$ cat config.mk
export PLATFORM = asap7
export DESIGN_NAME = uart_pkt_xcvr_flat
export DESIGN_NICKNAME = d
export VERILOG_FILES = /design/src/rtl/uart_pkt_xcvr_pkg.sv /design/src/rtl/uart_pkt_xcvr_if.sv /design/src/rtl/uart_pkt_xcvr_tx_ser.sv /design/src/rtl/uart_pkt_xcvr.sv /design/src/flat_wrapper.sv
export SDC_FILE = /design/constraint.sdc
export NUM_CORES = 1
export LEC_CHECK = 0
export ABC_AREA = 1
export ABC_CLOCK_PERIOD_IN_PS = 645
export BUFFER_PORTS_ARGS = -buffer_cell BUFx4_ASAP7_75t_R
export CORE_UTILIZATION = 50
export CORNER = BC
export CTS_CLUSTER_DIAMETER = 50
export CTS_CLUSTER_SIZE = 12
export DETAILED_ROUTE_END_ITERATION = 10
export HOLD_SLACK_MARGIN = 2.0
export PLACE_DENSITY_LB_ADDON = 0.25
export SYNTH_ARGS = -nofsm -noshare
export SYNTH_HDL_FRONTEND = slang
export SYNTH_SLANG_ARGS = --single-unit
export TNS_END_PERCENT = 30
$ cat constraint.sdc
# times in ps, capacitances in fF
create_clock -name clk -period 645 [get_ports clk]
set_clock_uncertainty 20 [all_clocks]
set_input_delay 64.5 -clock clk [delete_from_list [all_inputs] [get_ports clk]]
set_output_delay 64.5 -clock clk [all_outputs]
set_load 1 [all_outputs]
$ cat src/rtl/uart_pkt_xcvr_pkg.sv
// rtl/uart_pkt_xcvr_pkg.sv - shared types, constants and width helper for the packet UART
// Purpose: receiver/transmitter state enums, character length and the counter
// width function used by uart_pkt_xcvr and uart_tx_ser. No ports.
package uart_pkt_pkg;

  localparam int BITS_PER_CHAR = 10;

  typedef enum logic [1:0] {RX_IDLE, RX_START, RX_DATA, RX_STOP} rx_state_t;
  typedef enum logic [1:0] {TX_IDLE, TX_START, TX_DATA, TX_STOP} tx_state_t;

  // Bits needed to hold values 0..max_val (never less than 1).
  function automatic int cnt_w(input int max_val);
    return (max_val < 1) ? 1 : $clog2(max_val + 1);
  endfunction

endpackage

$ cat src/rtl/uart_pkt_xcvr_if.sv
// rtl/uart_pkt_xcvr_if.sv - frame/response handshake bundle between host logic and the packet UART
// Purpose: groups the frame-ready and response-send handshakes.
// Signals:
//   frm_data[8*RX_BYTES] / frm_rdy / rx_err / rx_ovr : receive side, driven by the UART
//   clr_frm_rdy                                      : host acknowledge of frm_rdy
//   rsp_data[8*TX_BYTES] / snd_rsp                   : response request, driven by the host
//   tx_busy / tx_done                                : transmit status, driven by the UART
// Modports: master = host side, slave = UART side.
interface uart_pkt_xcvr_if #(
  parameter int RX_BYTES = 3,
  parameter int TX_BYTES = 2
);
  logic [8*RX_BYTES-1:0] frm_data;
  logic                  frm_rdy;
  logic                  clr_frm_rdy;
  logic                  rx_err;
  logic                  rx_ovr;
  logic [8*TX_BYTES-1:0] rsp_data;
  logic                  snd_rsp;
  logic                  tx_busy;
  logic                  tx_done;

  modport master (
    input  frm_data, frm_rdy, rx_err, rx_ovr, tx_busy, tx_done,
    output clr_frm_rdy, rsp_data, snd_rsp
  );

  modport slave (
    output frm_data, frm_rdy, rx_err, rx_ovr, tx_busy, tx_done,
    input  clr_frm_rdy, rsp_data, snd_rsp
  );
endinterface

$ cat src/rtl/uart_pkt_xcvr_tx_ser.sv
// rtl/uart_pkt_xcvr_tx_ser.sv - multi-byte response serialiser (start, 8 data LSB first, stop)
// Purpose: latches a TX_BYTES-byte word on i_load while idle and shifts it out
// MSB byte first, back-to-back characters, each bit CLK_DIV cycles.
// Ports:
//   clk, rst_n : clock, asynchronous active-low reset
//   i_load     : send request, honoured only while idle
//   i_data     : response word, sampled in the accept cycle only
//   o_tx       : serial line, idle high
//   o_busy     : high from the cycle after accept until the last stop bit ends
//   o_done     : one-cycle pulse in the cycle after the last stop bit
module uart_tx_ser
  import uart_pkt_pkg::*;
#(
  parameter int CLK_DIV  = 868,
  parameter int TX_BYTES = 2
) (
  input  logic                  clk,
  input  logic                  rst_n,
  input  logic                  i_load,
  input  logic [8*TX_BYTES-1:0] i_data,
  output logic                  o_tx,
  output logic                  o_busy,
  output logic                  o_done
);
  localparam int W      = 8 * TX_BYTES;
  localparam int BAUD_W = cnt_w(CLK_DIV - 1);
  localparam int LEFT_W = cnt_w(TX_BYTES);
  localparam logic [BAUD_W-1:0] BAUD_LAST = BAUD_W'(CLK_DIV - 1);
  localparam logic [LEFT_W-1:0] LEFT_ALL  = LEFT_W'(TX_BYTES);
  localparam logic [LEFT_W-1:0] LEFT_ONE  = LEFT_W'(1);

  tx_state_t         r_state;
  logic [BAUD_W-1:0] r_baud;
  logic [2:0]        r_bit;
  logic [7:0]        r_byte;   // remaining data bits of the character on the line
  logic [W-1:0]      r_shift;  // characters not yet started, next one in the MSBs
  logic [LEFT_W-1:0] r_left;
  logic              r_tx;
  logic              r_busy;
  logic              r_done;

  always_ff @(posedge clk or negedge rst_n) begin
    if (!rst_n) begin
      r_state <= TX_IDLE;
      r_baud  <= '0;
      r_bit   <= '0;
      r_byte  <= '0;
      r_shift <= '0;
      r_left  <= '0;
      r_tx    <= 1'b1;
      r_busy  <= 1'b0;
      r_done  <= 1'b0;
    end else begin
      r_done <= 1'b0;
      case (r_state)
        TX_IDLE: begin
          if (i_load) begin
            r_shift <= i_data;
            r_left  <= LEFT_ALL;
            r_baud  <= '0;
            r_tx    <= 1'b0;
            r_busy  <= 1'b1;
            r_state <= TX_START;
          end
        end
        TX_START: begin
          if (r_baud == BAUD_LAST) begin
            r_baud  <= '0;
            r_bit   <= '0;
            r_tx    <= r_shift[W-8];
            r_byte  <= {1'b0, r_shift[W-1 -: 7]};
            r_shift <= r_shift << 8;
            r_state <= TX_DATA;
          end else begin
            r_baud <= r_baud + 1'b1;
          end
        end
        TX_DATA: begin
          if (r_baud == BAUD_LAST) begin
            r_baud <= '0;
            if (r_bit == 3'd7) begin
              r_tx    <= 1'b1;
              r_state <= TX_STOP;
            end else begin
              r_tx   <= r_byte[0];
              r_byte <= r_byte >> 1;
              r_bit  <= r_bit + 3'd1;
            end
          end else begin
            r_baud <= r_baud + 1'b1;
          end
        end
        TX_STOP: begin
          if (r_baud == BAUD_LAST) begin
            r_baud <= '0;
            if (r_left == LEFT_ONE) begin
              r_busy  <= 1'b0;
              r_done  <= 1'b1;
              r_state <= TX_IDLE;
            end else begin
              r_left  <= r_left - 1'b1;
              r_tx    <= 1'b0;
              r_state <= TX_START;
            end
          end else begin
            r_baud <= r_baud + 1'b1;
          end
        end
        default: r_state <= TX_IDLE;
      endcase
    end
  end

  assign o_tx   = r_tx;
  assign o_busy = r_busy;
  assign o_done = r_done;
endmodule

$ cat src/rtl/uart_pkt_xcvr.sv
// rtl/uart_pkt_xcvr.sv - full-duplex packet UART: framed receiver with handshake plus response transmitter
// Purpose: assembles RX_BYTES-byte frames from i_rx (first byte in the MSBs),
// reports framing errors, inter-byte timeouts and overruns, and sends
// TX_BYTES-byte responses through uart_tx_ser.
// Ports:
//   clk, rst_n : clock, asynchronous active-low reset
//   i_rx       : serial input, idle high, asynchronous to clk
//   o_tx       : serial output, idle high
//   bus        : uart_pkt_xcvr_if.slave frame/response handshake
module uart_pkt_xcvr
  import uart_pkt_pkg::*;
#(
  parameter int CLK_DIV  = 868,
  parameter int RX_BYTES = 3,
  parameter int TX_BYTES = 2,
  parameter int TO_BITS  = 20
) (
  input  logic            clk,
  input  logic            rst_n,
  input  logic            i_rx,
  output logic            o_tx,
  uart_pkt_xcvr_if.slave  bus
);
  localparam int FRM_W  = 8 * RX_BYTES;
  localparam int BAUD_W = cnt_w(CLK_DIV - 1);
  localparam int CNT_W  = cnt_w(RX_BYTES);
  localparam int TO_W   = cnt_w(TO_BITS * CLK_DIV);
  localparam logic [BAUD_W-1:0] BAUD_LAST = BAUD_W'(CLK_DIV - 1);
  localparam logic [BAUD_W-1:0] HALF_LAST = BAUD_W'(CLK_DIV / 2 - 1);
  localparam logic [CNT_W-1:0]  CNT_LAST  = CNT_W'(RX_BYTES - 1);
  localparam logic [TO_W-1:0]   TO_LAST   = TO_W'(TO_BITS * CLK_DIV - 1);

  logic              r_rx_s1;
  logic              r_rx_s2;
  rx_state_t         r_rx_state;
  logic [BAUD_W-1:0] r_baud;
  logic [2:0]        r_bit;
  logic [7:0]        r_rx_byte;
  logic [CNT_W-1:0]  r_rx_cnt;
  logic [TO_W-1:0]   r_to_cnt;
  logic [FRM_W-1:0]  r_asm;
  logic [FRM_W-1:0]  r_frm_data;
  logic              r_frm_rdy;
  logic              r_rx_err;
  logic              r_rx_ovr;
  logic [FRM_W-1:0]  w_asm_next;
  logic              w_tx_busy;
  logic              w_tx_done;

  assign w_asm_next = (r_asm << 8) | FRM_W'(r_rx_byte);

  // Two-flop synchroniser, preset to the idle level so reset never looks like a start bit.
  always_ff @(posedge clk or negedge rst_n) begin
    if (!rst_n) begin
      r_rx_s1 <= 1'b1;
      r_rx_s2 <= 1'b1;
    end else begin
      r_rx_s1 <= i_rx;
      r_rx_s2 <= r_rx_s1;
    end
  end

  always_ff @(posedge clk or negedge rst_n) begin
    if (!rst_n) begin
      r_rx_state <= RX_IDLE;
      r_baud     <= '0;
      r_bit      <= '0;
      r_rx_byte  <= '0;
      r_rx_cnt   <= '0;
      r_to_cnt   <= '0;
      r_asm      <= '0;
      r_frm_data <= '0;
      r_frm_rdy  <= 1'b0;
      r_rx_err   <= 1'b0;
      r_rx_ovr   <= 1'b0;
    end else begin
      r_rx_err <= 1'b0;
      r_rx_ovr <= 1'b0;
      if (bus.clr_frm_rdy) r_frm_rdy <= 1'b0;
      case (r_rx_state)
        RX_IDLE: begin
          r_baud <= '0;
          if (!r_rx_s2) begin
            r_to_cnt   <= '0;
            r_rx_state <= RX_START;
          end else if (r_rx_cnt != '0) begin
            // Partial frame on an idle line: drop it once the gap is too long.
            if (r_to_cnt == TO_LAST) begin
              r_to_cnt <= '0;
              r_rx_cnt <= '0;
              r_rx_err <= 1'b1;
            end else begin
              r_to_cnt <= r_to_cnt + 1'b1;
            end
          end else begin
            r_to_cnt <= '0;
          end
        end
        RX_START: begin
          if (r_baud == HALF_LAST) begin
            r_baud     <= '0;
            r_bit      <= '0;
            r_rx_state <= r_rx_s2 ? RX_IDLE : RX_DATA;
          end else begin
            r_baud <= r_baud + 1'b1;
          end
        end
        RX_DATA: begin
          if (r_baud == BAUD_LAST) begin
            r_baud    <= '0;
            r_rx_byte <= {r_rx_s2, r_rx_byte[7:1]};
            r_bit     <= r_bit + 3'd1;
            if (r_bit == 3'd7) r_rx_state <= RX_STOP;
          end else begin
            r_baud <= r_baud + 1'b1;
          end
        end
        RX_STOP: begin
          if (r_baud == BAUD_LAST) begin
            r_baud     <= '0;
            r_rx_state <= RX_IDLE;
            if (!r_rx_s2) begin
              r_rx_cnt <= '0;
              r_rx_err <= 1'b1;
            end else if (r_rx_cnt == CNT_LAST) begin
              r_rx_cnt   <= '0;
              r_asm      <= w_asm_next;
              r_frm_data <= w_asm_next;
              // Completion overrides a same-cycle clear; that clear also means no overrun.
              r_frm_rdy  <= 1'b1;
              r_rx_ovr   <= r_frm_rdy & ~bus.clr_frm_rdy;
            end else begin
              r_rx_cnt <= r_rx_cnt + 1'b1;
              r_asm    <= w_asm_next;
            end
          end else begin
            r_baud <= r_baud + 1'b1;
          end
        end
        default: r_rx_state <= RX_IDLE;
      endcase
    end
  end

  uart_tx_ser #(
    .CLK_DIV  (CLK_DIV),
    .TX_BYTES (TX_BYTES)
  ) u_tx_ser (
    .clk    (clk),
    .rst_n  (rst_n),
    .i_load (bus.snd_rsp),
    .i_data (bus.rsp_data),
    .o_tx   (o_tx),
    .o_busy (w_tx_busy),
    .o_done (w_tx_done)
  );

  assign bus.frm_data = r_frm_data;
  assign bus.frm_rdy  = r_frm_rdy;
  assign bus.rx_err   = r_rx_err;
  assign bus.rx_ovr   = r_rx_ovr;
  assign bus.tx_busy  = w_tx_busy;
  assign bus.tx_done  = w_tx_done;
endmodule
$ cat src/flat_wrapper.sv
// flat-port wrapper written by rule: the top's interface ports become plain ports
module uart_pkt_xcvr_flat import uart_pkt_pkg::*;
#(
  parameter int CLK_DIV  = 868,
  parameter int RX_BYTES = 3,
  parameter int TX_BYTES = 2,
  parameter int TO_BITS  = 20
)
  (clk, rst_n, i_rx, o_tx, bus_frm_data, bus_frm_rdy, bus_rx_err, bus_rx_ovr, bus_tx_busy, bus_tx_done, bus_clr_frm_rdy, bus_rsp_data, bus_snd_rsp);
  uart_pkt_xcvr_if #(.RX_BYTES(RX_BYTES), .TX_BYTES(TX_BYTES)) bus_i ();
  input  logic clk;
  input  logic rst_n;
  input  logic i_rx;
  output logic o_tx;
  output wire logic [$bits(bus_i.frm_data)-1:0] bus_frm_data;
  output wire logic [$bits(bus_i.frm_rdy)-1:0] bus_frm_rdy;
  output wire logic [$bits(bus_i.rx_err)-1:0] bus_rx_err;
  output wire logic [$bits(bus_i.rx_ovr)-1:0] bus_rx_ovr;
  output wire logic [$bits(bus_i.tx_busy)-1:0] bus_tx_busy;
  output wire logic [$bits(bus_i.tx_done)-1:0] bus_tx_done;
  input wire logic [$bits(bus_i.clr_frm_rdy)-1:0] bus_clr_frm_rdy;
  input wire logic [$bits(bus_i.rsp_data)-1:0] bus_rsp_data;
  input wire logic [$bits(bus_i.snd_rsp)-1:0] bus_snd_rsp;
  assign bus_frm_data = bus_i.frm_data;
  assign bus_frm_rdy = bus_i.frm_rdy;
  assign bus_rx_err = bus_i.rx_err;
  assign bus_rx_ovr = bus_i.rx_ovr;
  assign bus_tx_busy = bus_i.tx_busy;
  assign bus_tx_done = bus_i.tx_done;
  assign bus_i.clr_frm_rdy = bus_clr_frm_rdy;
  assign bus_i.rsp_data = bus_rsp_data;
  assign bus_i.snd_rsp = bus_snd_rsp;
  uart_pkt_xcvr #(.CLK_DIV(CLK_DIV), .RX_BYTES(RX_BYTES), .TX_BYTES(TX_BYTES), .TO_BITS(TO_BITS)) u_core (.clk(clk), .rst_n(rst_n), .i_rx(i_rx), .o_tx(o_tx), .bus(bus_i));
endmodule
# Word-level counts from Yosys, hierarchy flattened
# Index checks and enable logic that the tools add are counted.
[classes]
bitwise_logic = 3
add_sub_neg = 7
n_reduce_logical = 22
eq_ne = 30
mux = 77
[op_table]
columns = ["cell", "n"]
rows = [
  ["$mux W15", 3],
  ["$mux W10", 4],
  ["$mux W2", 20],
  ["$mux W16", 2],
  ["$pmux W16 S2", 1],
  ["$pmux W10 S3", 1],
  ["$mux W1", 27],
  ["$mux W8", 3],
  ["$or A24 B8 Y24", 1],
  ["$add A10 B1 Y10 const B", 2],
  ["$eq A10 B10 Y1 const B", 2],
  ["$pmux W10 S2", 1],
  ["$reduce_and A5 Y1", 4],
  ["$ne A2 B2 Y1 const B", 9],
  ["$pmux W2 S4", 2],
  ["$pmux W8 S2", 1],
  ["$reduce_and A4 Y1", 4],
  ["$add A15 B1 Y15 const B", 1],
  ["$eq A15 B15 Y1 const B", 1],
  ["$mux W3", 5],
  ["$ne A2 B1 Y1 const B", 7],
  ["$pmux W3 S2", 2],
  ["$reduce_bool A2 Y1", 6],
  ["$eq A10 B9 Y1 const B", 1],
  ["16 further kinds", 29],
]
[totals]
register_bits = 129

# Logic depth before layout (Yosys ltp)
# Gate-level depths: netlist (run 1).
[logic_depth]
word_depth = 6
mapped_depth = 9

# By module
# A second synthesis (run 1) with hierarchy kept.
[unflattened]
hier_cells = 751
area_unflattened_um2 = 107.921
[by_module_without_submodules]
columns = ["module", "cells_each", "instances", "area_each_um2", "seq_area_each_um2"]
rows = [
  ["uart_pkt_xcvr", 458, 1, 67.010, 32.222],
  ["uart_tx_ser", 293, 1, 40.911, 16.300],
]

# Least setup slack after synthesis (run 1)
# Ideal clock, no wire load.
[synth_path]
path_kind = "register -> register"
start = "register u_core.u_tx_ser.r_baud[0]"
end = "register u_core.u_tx_ser.r_shift[6]"
required_ps = 609.2
n_path_buf = 2
arrival_ps = 192.5
setup_slack_ps = 416.8
stages_incl_launch_ff = 8
period_less_slack_ps = 228.2
setup_ps = 15.8
cell_sequence = "DFFASRHQNx1 -> NOR2x1 -> NAND3x1 -> NOR2x1 -> AO21x1 -> BUFx3 -> BUFx6f -> OAI22x1"
[synth_via]
elab_chain_len = 3
[synth_lines]
columns = ["item", "line", "source"]
rows = [
  ["from (decl)", "uart_pkt_xcvr_tx_ser.sv:33", "logic [BAUD_W-1:0] r_baud;"],
  ["from (signal assigned)", "uart_pkt_xcvr_tx_ser.sv:75", "r_baud <= r_baud + 1'b1;"],
  ["from (signal assigned)", "uart_pkt_xcvr_tx_ser.sv:90", "r_baud <= r_baud + 1'b1;"],
  ["from (signal assigned)", "uart_pkt_xcvr_tx_ser.sv:106", "r_baud <= r_baud + 1'b1;"],
  ["$eq A10 B10 Y1", "uart_pkt_xcvr_tx_ser.sv:67", "if (r_baud == BAUD_LAST) begin"],
  ["$ne A2 B2 Y1 (no source line)", "-", ""],
  ["$reduce_and A3 Y1 (no source line)", "-", ""],
  ["to (signal assigned)", "uart_pkt_xcvr_tx_ser.sv:58", "r_shift <= i_data;"],
  ["to (signal assigned)", "uart_pkt_xcvr_tx_ser.sv:72", "r_shift <= r_shift << 8;"],
  ["to (decl)", "uart_pkt_xcvr_tx_ser.sv:36", "logic [W-1:0] r_shift;"],
]
# No other way between the ends.
# A chain may end at the register's enable or synchronous reset.

# Worst setup path after layout (run 1)
[layout_path]
start = "register u_core.r_baud[4]"
end = "register u_core.r_rx_ovr (netlist: u_core.bus.rx_ovr)"
[layout_via]
elab_chain_len = 3
[layout_lines]
columns = ["item", "line", "source"]
rows = [
  ["from (decl)", "uart_pkt_xcvr.sv:36", "logic [BAUD_W-1:0] r_baud;"],
  ["from (signal assigned)", "uart_pkt_xcvr.sv:105", "r_baud <= r_baud + 1'b1;"],
  ["from (signal assigned)", "uart_pkt_xcvr.sv:115", "r_baud <= r_baud + 1'b1;"],
  ["from (signal assigned)", "uart_pkt_xcvr.sv:137", "r_baud <= r_baud + 1'b1;"],
  ["$eq A10 B10 Y1", "uart_pkt_xcvr.sv:119", "if (r_baud == BAUD_LAST) begin"],
  ["$mux W1", "uart_pkt_xcvr.sv:119", ""],
  ["$mux W1", "uart_pkt_xcvr.sv:80", "case (r_rx_state)"],
  ["to (signal assigned)", "uart_pkt_xcvr.sv:131", "r_rx_ovr <= r_frm_rdy & ~bus.clr_frm_rdy;"],
  ["to (decl)", "uart_pkt_xcvr.sv:45", "logic r_rx_ovr;"],
]
# No other way between the ends.

==> results.json, run 1 <==
{
  "die_area_sq_um": 273.1,
  "first_global_vias": 6211,
  "viasPerCell": 6.301,
  "numCtsBuffers": 17,
  "vias": 6566,
  "antenna_cells": 0,
  "grt.total_usage_pct": 7.945,
  "setup-tns-final_ps": 0,
  "pwr-share-comb_pct": 3.8,
  "switching_share_pct": 29.54,
  "grt.overflow.total": 0,
  "core_sq_um": 207.1,
  "cellPowerDensity_nw_per_um2": 4232,
  "cts_tree": "done",
  "finalWeightedCongestion": 0.5486,
  "post-route-drc-count": 0,
  "p_leak_nw": 63.94,
  "num_rows": 53,
  "firstDrtPassIters": 3,
  "final_antenna_net_count": 0,
  "period_needed_ps": 457.4,
  "final_cell_mix": "DFFASRHQNx1, TIEHIx1, INVx1",
  "synth_seq_cells": 128,
  "yosysWarnings": 1,
  "port_buffers": 50,
  "min_period_over_period_pct": 70.91,
  "area_delta_synth_final_pct": 17.02,
  "place_area_sq_um": 117.3,
  "cp.arrival_ps": 489,
  "switching_power_w": 0.0001544,
  "fin_cells": 1042,
  "maxCapViolCount": 0,
  "cts.sinks": 128,
  "cp_data_required_time_ps": 677,
  "h-tree-depth": 4,
  "start_util_pct": 50.95,
  "nets": 944,
  "power_frac_clock_pct": 61.3,
  "place_hpwl_microns": 1199,
  "path_cells": "INVx1 -> NOR2x1 -> AND3x1 -> NAND3x2 -> INVx1 -> NAND2x1 -> NOR2x1",
  "ys_seq_area_share_pct": 45.99,
  "finalWirelength_microns": 1657,
  "io_pins": 51,
  "rsz0062_at_grt": "no",
  "ir_drop_mv": 1.614,
  "grt_pass1_wl_microns": 2826,
  "tightest_slew_ps": 247.8,
  "timing.fmax_mhz": 2186,
  "worst_path_largest_cell_delay_ps": 110,
  "p_int_w": 0.0003682,
  "crit_family": "simple AND/OR/NAND/NOR gates",
  "end_kind": "register",
  "grt_max_degree": 68,
  "maxSlewViolCount": 0,
  "setup_viol": 0,
  "place_inst": 1000,
  "synth_cell_types": 32,
  "slowest_stage": "NAND2x1",
  "syn-instance-count": 741,
  "die_w_microns": 16.53,
  "hold_viol_final": 0,
  "wl_per_cell_microns": 1.590,
  "root_buffer": "BUFx4",
  "outcome": "finished, final reports clean",
  "cp_num_buf_inv": 2,
  "hp-class": "in2async",
  "path_max_fanout": 52,
  "crit_type": "reg2reg",
  "start_kind": "register",
  "cts_max_path_buffers": 2,
  "clock_latency_ps": 63,
  "syn_area_sq_um": 105.5,
  "p_seq_share_pct": 34.9,
  "fin_area_sq_um": 123.5,
  "slew-limit-headroom_pct": 22.57,
  "drive_gt1_share_pct": 16.13,
  "drt_iter0_drc": 124,
  "die_h_microns": 16.53,
  "cts.clk_slew.worst_paths_ps": 13,
  "syn_avg_cell_area_sq_um": 0.1424
}
[synthesized netlist by cell type (all sizes together)]
| master | n | area [sq um] |
|---|---|---|
| AND2 | 19 | 1.720 |
| AND3 | 21 | 1.837 |
| AND4 | 4 | 0.4082 |
| AO21 | 42 | 3.674 |
| AO32 | 3 | 0.3499 |
| AOI21 | 17 | 1.983 |
| AOI211 | 1 | 0.1750 |
| AOI22 | 2 | 0.2916 |
| BUF | 25 | 2.085 |
| DFFASRHQN | 128 | 48.52 |
| INV | 121 | 5.511 |
| NAND2 | 78 | 6.940 |
| NAND3 | 19 | 3.178 |
| NOR2 | 99 | 8.894 |
| NOR3 | 13 | 2.085 |
| OA21 | 9 | 0.9185 |
| OAI21 | 102 | 11.90 |
| OAI22 | 14 | 2.041 |
| OR2 | 4 | 0.3499 |
| OR3 | 2 | 0.1750 |
| OR4 | 5 | 0.5103 |
| TIEHI | 1 | 0.04374 |
| XNOR2 | 2 | 0.3208 |
| XOR2 | 10 | 1.604 |
[worst reg2reg max path, delay by kind of cell (launching register included)]
family / cells / stage delay, ps
buffers and inverters: 2 / 130
flip-flops: 1 / 55
AND/OR/NAND/NOR: 5 / 241
[routing by layer]
| layer | GRT usage, % | vias to the layer above | wire [microns] |
|---|---|---|---|
| M5 | 2.477 | 0 | 55 |
| M3 | 15.75 | 215 | 842 |
| M1 | - | 2608 | - |
| M2 | 18.47 | 3690 | 654 |
| M6 | 0 | 0 | 0 |
| M4 | 2.360 | 53 | 104 |
| M7 | 0 | - | 0 |
[what timing repair did]
action | 4_1_cts | 5_1_grt
hold endpoints to repair | 9 | 0
gates resized for setup | 0 | 0
setup buffers | 0 | 0
hold buffers | 10 | 0
[metrics by stage]
step	hold slack, ps	power, W	setup slack, ps	util, %
6_report	4.756	0.0005226	187.6	59.62
5_1_grt	3.928	0.0005385	158.9	59.62
4_1_cts	5.290	0.0005269	193.0	59.62
3_5_place_dp	13.40	0.0002052	199.1	56.62
3_3_place_gp	12.78	0.0002052	203.7	56.62
2_1_floorplan	10.83	0.0001944	416.8	-
[flip-flops by register name (all words and copies together) (netlist names), 2 cells and up]
signal                   count
u_core.u_tx_ser.r_byte       7
u_core.r_rx_byte             8
u_core.r_bit                 3
u_core.r_rx_state            2
u_core.u_tx_ser.r_left       2
u_core.r_to_cnt             15
u_core.u_tx_ser.r_shift     16
u_core.u_tx_ser.r_bit        3
u_core.r_rx_cnt              2
u_core.r_asm                16
u_core.r_baud               10
u_core.u_tx_ser.r_state      2
u_core.bus.frm_data         24
u_core.u_tx_ser.r_baud      10
[path summary, 6_finish.rpt]
check / slack, ps / from / depth (start not counted) / end
min: 5 / rst_n / 1 / u_core.r_to_cnt[6]$_DFFE_PN0P_
min reg2reg: 12 / u_core.r_rx_s1$_DFF_PN1_ / 1 / u_core.r_rx_s2$_DFF_PN1_
max reg2reg: 188 / u_core.r_baud[4]$_DFF_PN0_ / 7 / u_core.bus.rx_ovr$_DFF_PN0_
max in group asynchronous: 470 / rst_n / 2 / u_core.r_to_cnt[1]$_DFFE_PN0P_
max: 188 / u_core.r_baud[4]$_DFF_PN0_ / 7 / u_core.bus.rx_ovr$_DFF_PN0_
min in group clk: 6 / bus_clr_frm_rdy / 3 / u_core.bus.frm_rdy$_DFF_PN0_
[power groups by stage]
| stage | clock network [W] | logic [W] | registers [W] |
|---|---|---|---|
| 6_report | 0.000320 | 0.0000198 | 0.000182 |
| 2_1_floorplan | 0 | 0.00000776 | 0.000187 |
| 4_1_cts | 0.000325 | 0.0000197 | 0.000183 |
| 5_1_grt | 0.000335 | 0.0000214 | 0.000182 |
| 3_3_place_gp | 0 | 0.0000185 | 0.000187 |
| 3_5_place_dp | 0 | 0.0000184 | 0.000187 |
[final cells by class]
type	count	area (sq um)
Clock buffer	19	3.835
Clock inverter	13	1.648
Fill cell	1118	83.62
Inverter	121	5.511
Multi-Input combinational cell	466	49.35
Sequential cell	128	48.52
Tap cell	106	3.091
Tie cell	128	5.599
Timing Repair Buffer	61	5.919
[cells by family after synthesis]
| logic type | Yosys count | share of synthesized area [%] |
|---|---|---|
| AOI/OAI and AO/OA | 190 | 20.22 |
| xor gates and xnor gates | 12 | 1.824 |
| buffers and inverters | 146 | 7.199 |
| DFF | 128 | 45.99 |
| other | 1 | 0.04145 |
| and+or+nand+nor | 264 | 24.73 |
No activity file was read; power rests on OpenSTA's default activity.
==> run 2: changes to the inputs <==
- ABC_CLOCK_PERIOD_IN_PS: 645 -> 430
- clock period: 645 -> 430 ps (I/O delays scaled with it)
==> run 2 against run 1 <==
Effect of this change:
- maximum frequency increased by 43%
- critical endpoint unchanged
- worst setup slack worse by 78 ps
- die area is the same
- hold slack got worse by 2.7 ps
- largest cell class unchanged
- sequential share of layout area down 0.99 points
- routed wire length rose by 6.2%
- clock-buffer cell count is 1 higher
- via count rose by 4.2%
- global-route usage grew 0.43 points
- register-to-register slack worse by 78 ps
==> results.json, run 2 (synthesis results as in run 1) <==
{
  "outcome": "finished, final reports clean",
  "cts_max_path_buffers": 2,
  "switching_power_w": 0.0002354,
  "hold_slack_ps": 2.079,
  "r2r_slack_ps": 110,
  "wl_per_cell_microns": 1.627,
  "setup-tns-final_ps": 0,
  "rsz0062_at_grt": "no",
  "hp-class": "in2async",
  "cellPowerDensity_nw_per_um2": 6381,
  "power_frac_clock_pct": 61.4,
  "finalWeightedCongestion": 0.5400,
  "die_h_microns": 16.53,
  "period_needed_ps": 320.2,
  "slowest_stage": "NAND2x1",
  "drive_gt1_share_pct": 19.57,
  "setup_viol": 0,
  "grt.overflow.total": 0,
  "place_hpwl_microns": 1223,
  "grt_max_degree": 94,
  "area_delta_synth_final_pct": 20.04,
  "p_total_w": 0.0008082,
  "start_kind": "register",
  "ir_drop_mv": 3.266,
  "cts.sinks": 128,
  "crit_type": "reg2reg",
  "firstDrtPassIters": 3,
  "final_cell_mix": "DFFASRHQNx1, TIEHIx1, INVx1",
  "worstRegToRegCells": 7,
  "grt_pass1_wl_microns": 2945,
  "dr_wl_m3_microns": 920,
  "largest_reg_flops": 24,
  "vias": 6839,
  "grt.total_usage_pct": 8.372,
  "p_seq_share_pct": 33.9,
  "start_util_pct": 50.95,
  "num-fill-cells": 1058,
  "num_rows": 53,
  "multi_input_area_sq_um": 49.35,
  "slew-limit-headroom_pct": 35.63,
  "fin_cells": 1082,
  "ctsResizeCount": 0,
  "cts_tree": "done",
  "die_area_sq_um": 273.1,
  "pwr-share-comb_pct": 4.7,
  "r2r-start": "u_core.r_baud[4]$_DFF_PN0_",
  "cts.clk_slew.worst_paths_ps": 12,
  "drt_iter0_drc": 168,
  "wirelength_m2_microns": 661,
  "timing.fmax_mhz": 3123,
  "post-route-drc-count": 0,
  "first_global_vias": 6426,
  "worst_path_largest_cell_delay_ps": 96,
  "root_buffer": "BUFx4",
  "cts_hold_buf": 46,
  "nets": 984,
  "finalWirelength_microns": 1760,
  "seq_area_sq_um": 48.52,
  "h-tree-depth": 4,
  "min_period_over_period_pct": 74.47,
  "cp_data_required_time_ps": 462,
  "tightest_slew_ps": 206.0,
  "path_cells": "INVx1 -> NOR2x1 -> AND3x1 -> NAND3x2 -> INVx1 -> NAND2x1 -> NOR2x1",
  "hold_viol_final": 0,
  "p_int_w": 0.0005727,
  "path_max_fanout": 21,
  "die_w_microns": 16.53,
  "clock_latency_ps": 63,
  "final_antenna_net_count": 0,
  "viasPerCell": 6.321,
  "wl_m4_microns": 127,
  "io_pins": 51,
  "core_sq_um": 207.1,
  "place_inst": 1003,
  "r2r-end": "u_core.bus.rx_ovr$_DFF_PN0_",
  "maxSlewViolCount": 0,
  "numCtsBuffers": 17,
  "antenna_cells": 0,
  "port_buffers": 50,
  "top_layer_used": "M5",
  "cp.arrival_ps": 352,
  "cts_setup_buffers": 0,
  "end_kind": "register",
  "p_leak_nw": 66.21,
  "switching_share_pct": 29.13,
  "maxCapViolCount": 0
}
==> run 2: cell count changes in the layout (fill, tap and decap cells not counted) <==
cell,before,now
BUFx2,10,47
BUFx3,1,3
BUFx12,2,3
BUFx6f,0,1
INVx3,3,2
==> run 2: how the worst max path moves through the flow <==
stage / startpoint / end / slack, ps / depth (start not counted)
after floorplan: u_core.u_tx_ser.r_baud[0]$_DFFE_PN0P_ / u_core.u_tx_ser.r_shift[6]$_DFFE_PN0P_ / 202 / 7
after global placement: u_core.r_baud[4]$_DFF_PN0_ / u_core.bus.frm_rdy$_DFF_PN0_ / 118 / 7
after detailed placement: u_core.r_baud[4]$_DFF_PN0_ / u_core.bus.frm_data[19]$_DFFE_PN0P_ / 116 / 7
after CTS: u_core.r_baud[4]$_DFF_PN0_ / u_core.bus.rx_ovr$_DFF_PN0_ / 108 / 7
after global routing: u_core.r_baud[4]$_DFF_PN0_ / u_core.bus.rx_ovr$_DFF_PN0_ / 92 / 7
final: u_core.r_baud[4]$_DFF_PN0_ / u_core.bus.rx_ovr$_DFF_PN0_ / 110 / 7
==> run 2: critical path: cells and delay by family, from the launching register on <==
| family | cells | cell delay (ps) |
|---|---|---|
| buf+inv | 2 | 63 |
| simple gates | 5 | 162 |
| flops | 1 | 55 |
==> run 2: per-layer routing <==
metal / vias to the layer above / track usage [%]
M1: 2688 / -
M2: 3823 / 19.37
M3: 280 / 17.05
M4: 48 / 2.286
M5: 0 / 2.310
M6: 0 / 0
M7: - / 0
==> run 2: final cells by class <==
cell class                 count  share of cell area (%)
clock buffer                  20                   3.212
clock inverter                12                   1.243
inverter                     121                   4.351
multi-input combinational    466                   38.97
sequential                   128                   38.31
tap                          106                   2.440
tie                          128                   4.420
timing repair buffer         101                   7.057
==> run 2: stage by stage <==
stage / area, sq um / utilization, % / worst slack [ps]
2_1_floorplan: 111.1 / - / 201.8
3_3_place_gp: 117.6 / 56.78 / 118.2
3_5_place_dp: 117.6 / 56.78 / 115.9
4_1_cts: 126.6 / 61.12 / 108.2
5_1_grt: 126.7 / 61.16 / 91.75
6_report: 126.7 / 61.16 / 109.8
==> run 2: power by group through the flow <==
stage,Clock [W],Combinational (W),Sequential [W]
4_1_cts,0.000502,0.0000370,0.000274
6_report,0.000497,0.0000378,0.000274
3_3_place_gp,0,0.0000280,0.000280
3_5_place_dp,0,0.0000281,0.000280
2_1_floorplan,0,0.0000116,0.000280
5_1_grt,0.000516,0.0000406,0.000274
==> run 3: changes to the inputs <==
- ABC_CLOCK_PERIOD_IN_PS: 430 -> 270
- clock period: 430 -> 270 ps (I/O delays scaled with it)
==> run 3 against run 2 <==
Effect of this change:
- first-iteration DRC count is 24% lower
- flip-flop and latch count stayed put
- die area stayed put
- total power is 59% higher
- clock power is 57% higher
- register-to-register slack worse by 93 ps
- largest cell class unchanged
- highest routed layer unchanged
==> results.json, run 3 (synthesis results as in run 1) <==
{
  "place_hpwl_microns": 1242,
  "grt_pass1_wl_microns": 3041,
  "h-tree-depth": 4,
  "dr_wl_m3_microns": 950,
  "wl_per_cell_microns": 1.610,
  "min_period_over_period_pct": 93.90,
  "io_pins": 51,
  "firstDrtPassIters": 3,
  "rsz0062_at_grt": "no",
  "outcome": "finished, final reports clean",
  "clock_latency_ps": 63,
  "cellPowerDensity_nw_per_um2": 9794,
  "nets": 1025,
  "vias": 6989,
  "period_needed_ps": 253.5,
  "first_global_vias": 6591,
  "tightest_slew_ps": 178.7,
  "cts_max_path_buffers": 2,
  "wirelength_m2_microns": 677,
  "hp-class": "in2reg",
  "root_buffer": "BUFx4",
  "crit_type": "reg2reg",
  "num_rows": 53,
  "cts.clk_slew.worst_paths_ps": 12,
  "die_area_sq_um": 273.1,
  "area_delta_synth_final_pct": 23.95,
  "start_kind": "register",
  "antenna_cells": 0,
  "end_kind": "register",
  "cts_tree": "done",
  "ir_drop_mv": 5.168,
  "port_buffers": 50,
  "grt_max_degree": 54,
  "setup_viol": 0,
  "wl_m4_microns": 124,
  "finalWirelength_microns": 1808,
  "die_w_microns": 16.53,
  "cts.sinks": 128,
  "slew-limit-headroom_pct": 44.16,
  "hold_viol_final": 0,
  "place_area_sq_um": 119.0,
  "grt.total_usage_pct": 8.646,
  "maxSlewViolCount": 0,
  "setup-tns-final_ps": 0,
  "viasPerCell": 6.224,
  "drt_iter0_drc": 127,
  "numCtsBuffers": 17,
  "timing.fmax_mhz": 3944,
  "largest_reg_flops": 24,
  "final_antenna_net_count": 0,
  "die_h_microns": 16.53,
  "cp_data_required_time_ps": 297,
  "drive_gt1_share_pct": 22.81,
  "final_cell_mix": "DFFASRHQNx1, TIEHIx1, INVx1",
  "fin_area_sq_um": 130.8,
  "core_sq_um": 207.1,
  "finalWeightedCongestion": 0.5349,
  "start_util_pct": 50.95,
  "p_leak_nw": 70.38,
  "grt.overflow.total": 0,
  "utilization_pct": 63.15,
  "post-route-drc-count": 0,
  "cp.arrival_ps": 280,
  "path_max_fanout": 16,
  "maxCapViolCount": 0
}
==> run 3: cell types whose count changed in the layout (fill, tap and decap cells not counted) <==
cell	change
INVx4	-1
BUFx12	-2
CKINVDCx6p67	+1
BUFx3	+11
BUFx2	+27
BUFx8	+1
INVx5	-1
CKINVDCx5p33	+3
BUFx6f	+3
INVx3	-1
==> run 3: layer usage <==
metal | up-vias | part of all wire, % | track usage, %
M7 | - | 0 | 0
M1 | 2770 | - | -
M6 | 0 | 0 | 0
M4 | 53 | 6.9 | 2.477
M2 | 3897 | 37 | 19.34
M5 | 0 | 3.0 | 2.370
M3 | 269 | 53 | 18.06
==> run 3: path summary, 6_finish.rpt <==
| kind | startpoint | cells after the start | slack (ps) | to |
|---|---|---|---|---|
| worst max register to register | u_core.u_tx_ser.r_baud[5]$_DFFE_PN0P_ | 7 | 16 | u_core.u_tx_ser.r_shift[2]$_DFFE_PN0P_ |
| worst max-delay path | u_core.u_tx_ser.r_baud[5]$_DFFE_PN0P_ | 7 | 16 | u_core.u_tx_ser.r_shift[2]$_DFFE_PN0P_ |
| worst min register to register | u_core.r_rx_s1$_DFF_PN1_ | 1 | 13 | u_core.r_rx_s2$_DFF_PN1_ |
| worst min-delay path | bus_snd_rsp | 6 | 4 | u_core.u_tx_ser.r_baud[4]$_DFFE_PN0P_ |
| min in group asynchronous | rst_n | 6 | 12 | u_core.r_rx_byte[6]$_DFFE_PN0P_ |
| max in group asynchronous | rst_n | 6 | 105 | u_core.u_tx_ser.o_tx$_DFFE_PN1P_ |
==> run 3: report_power, final <==
part | leakage (nW) | internal (W) | total (W) | switching [W]
sequential | 13.6 | 0.000435 | 0.000435 | 0.000000591
clock | 4.70 | 0.000430 | 0.000781 | 0.000351
combinational | 52.1 | 0.0000245 | 0.0000645 | 0.0000399
==> run 3: layout make-up <==
| cell class | count | area, sq um |
|---|---|---|
| inverter | 121 | 5.511 |
| clock buffer | 19 | 3.776 |
| tie | 128 | 5.599 |
| tap | 106 | 3.091 |
| fill | 1082 | 76.31 |
| sequential | 128 | 48.52 |
| timing repair buffer | 142 | 12.31 |
| clock inverter | 13 | 2.624 |
| multi-input combinational | 466 | 49.35 |
==> run 3: per-stage QoR <==
stage               instances  setup WS (ps)  total power, W  hold WS (ps)
detailed placement       1017          28.96       0.0004917         11.19
finish                   1123          16.48        0.001281         4.272
global route             1123          10.73        0.001318         2.901
CTS                      1123          20.86        0.001289         2.081
global placement         1017          32.30       0.0004917         11.11
floorplan                 868          41.78       0.0004643        -18.79
==> run 3: timing repair <==
action | CTS | global route
gates resized for setup | 0 | 0
hold buffers | 74 | 0
setup buffers | 0 | 0
endpoints found under the hold margin | 79 | 0
==> run 3: worst max-delay path, stage by stage (launching register included) <==
cell and delay, ps:
DFFASRHQNx1 55, NOR2x1 26, NAND3x1 35, NOR2x1 20
AO21x1 19, BUFx3 25, OAI22x1 14, BUFx2 16
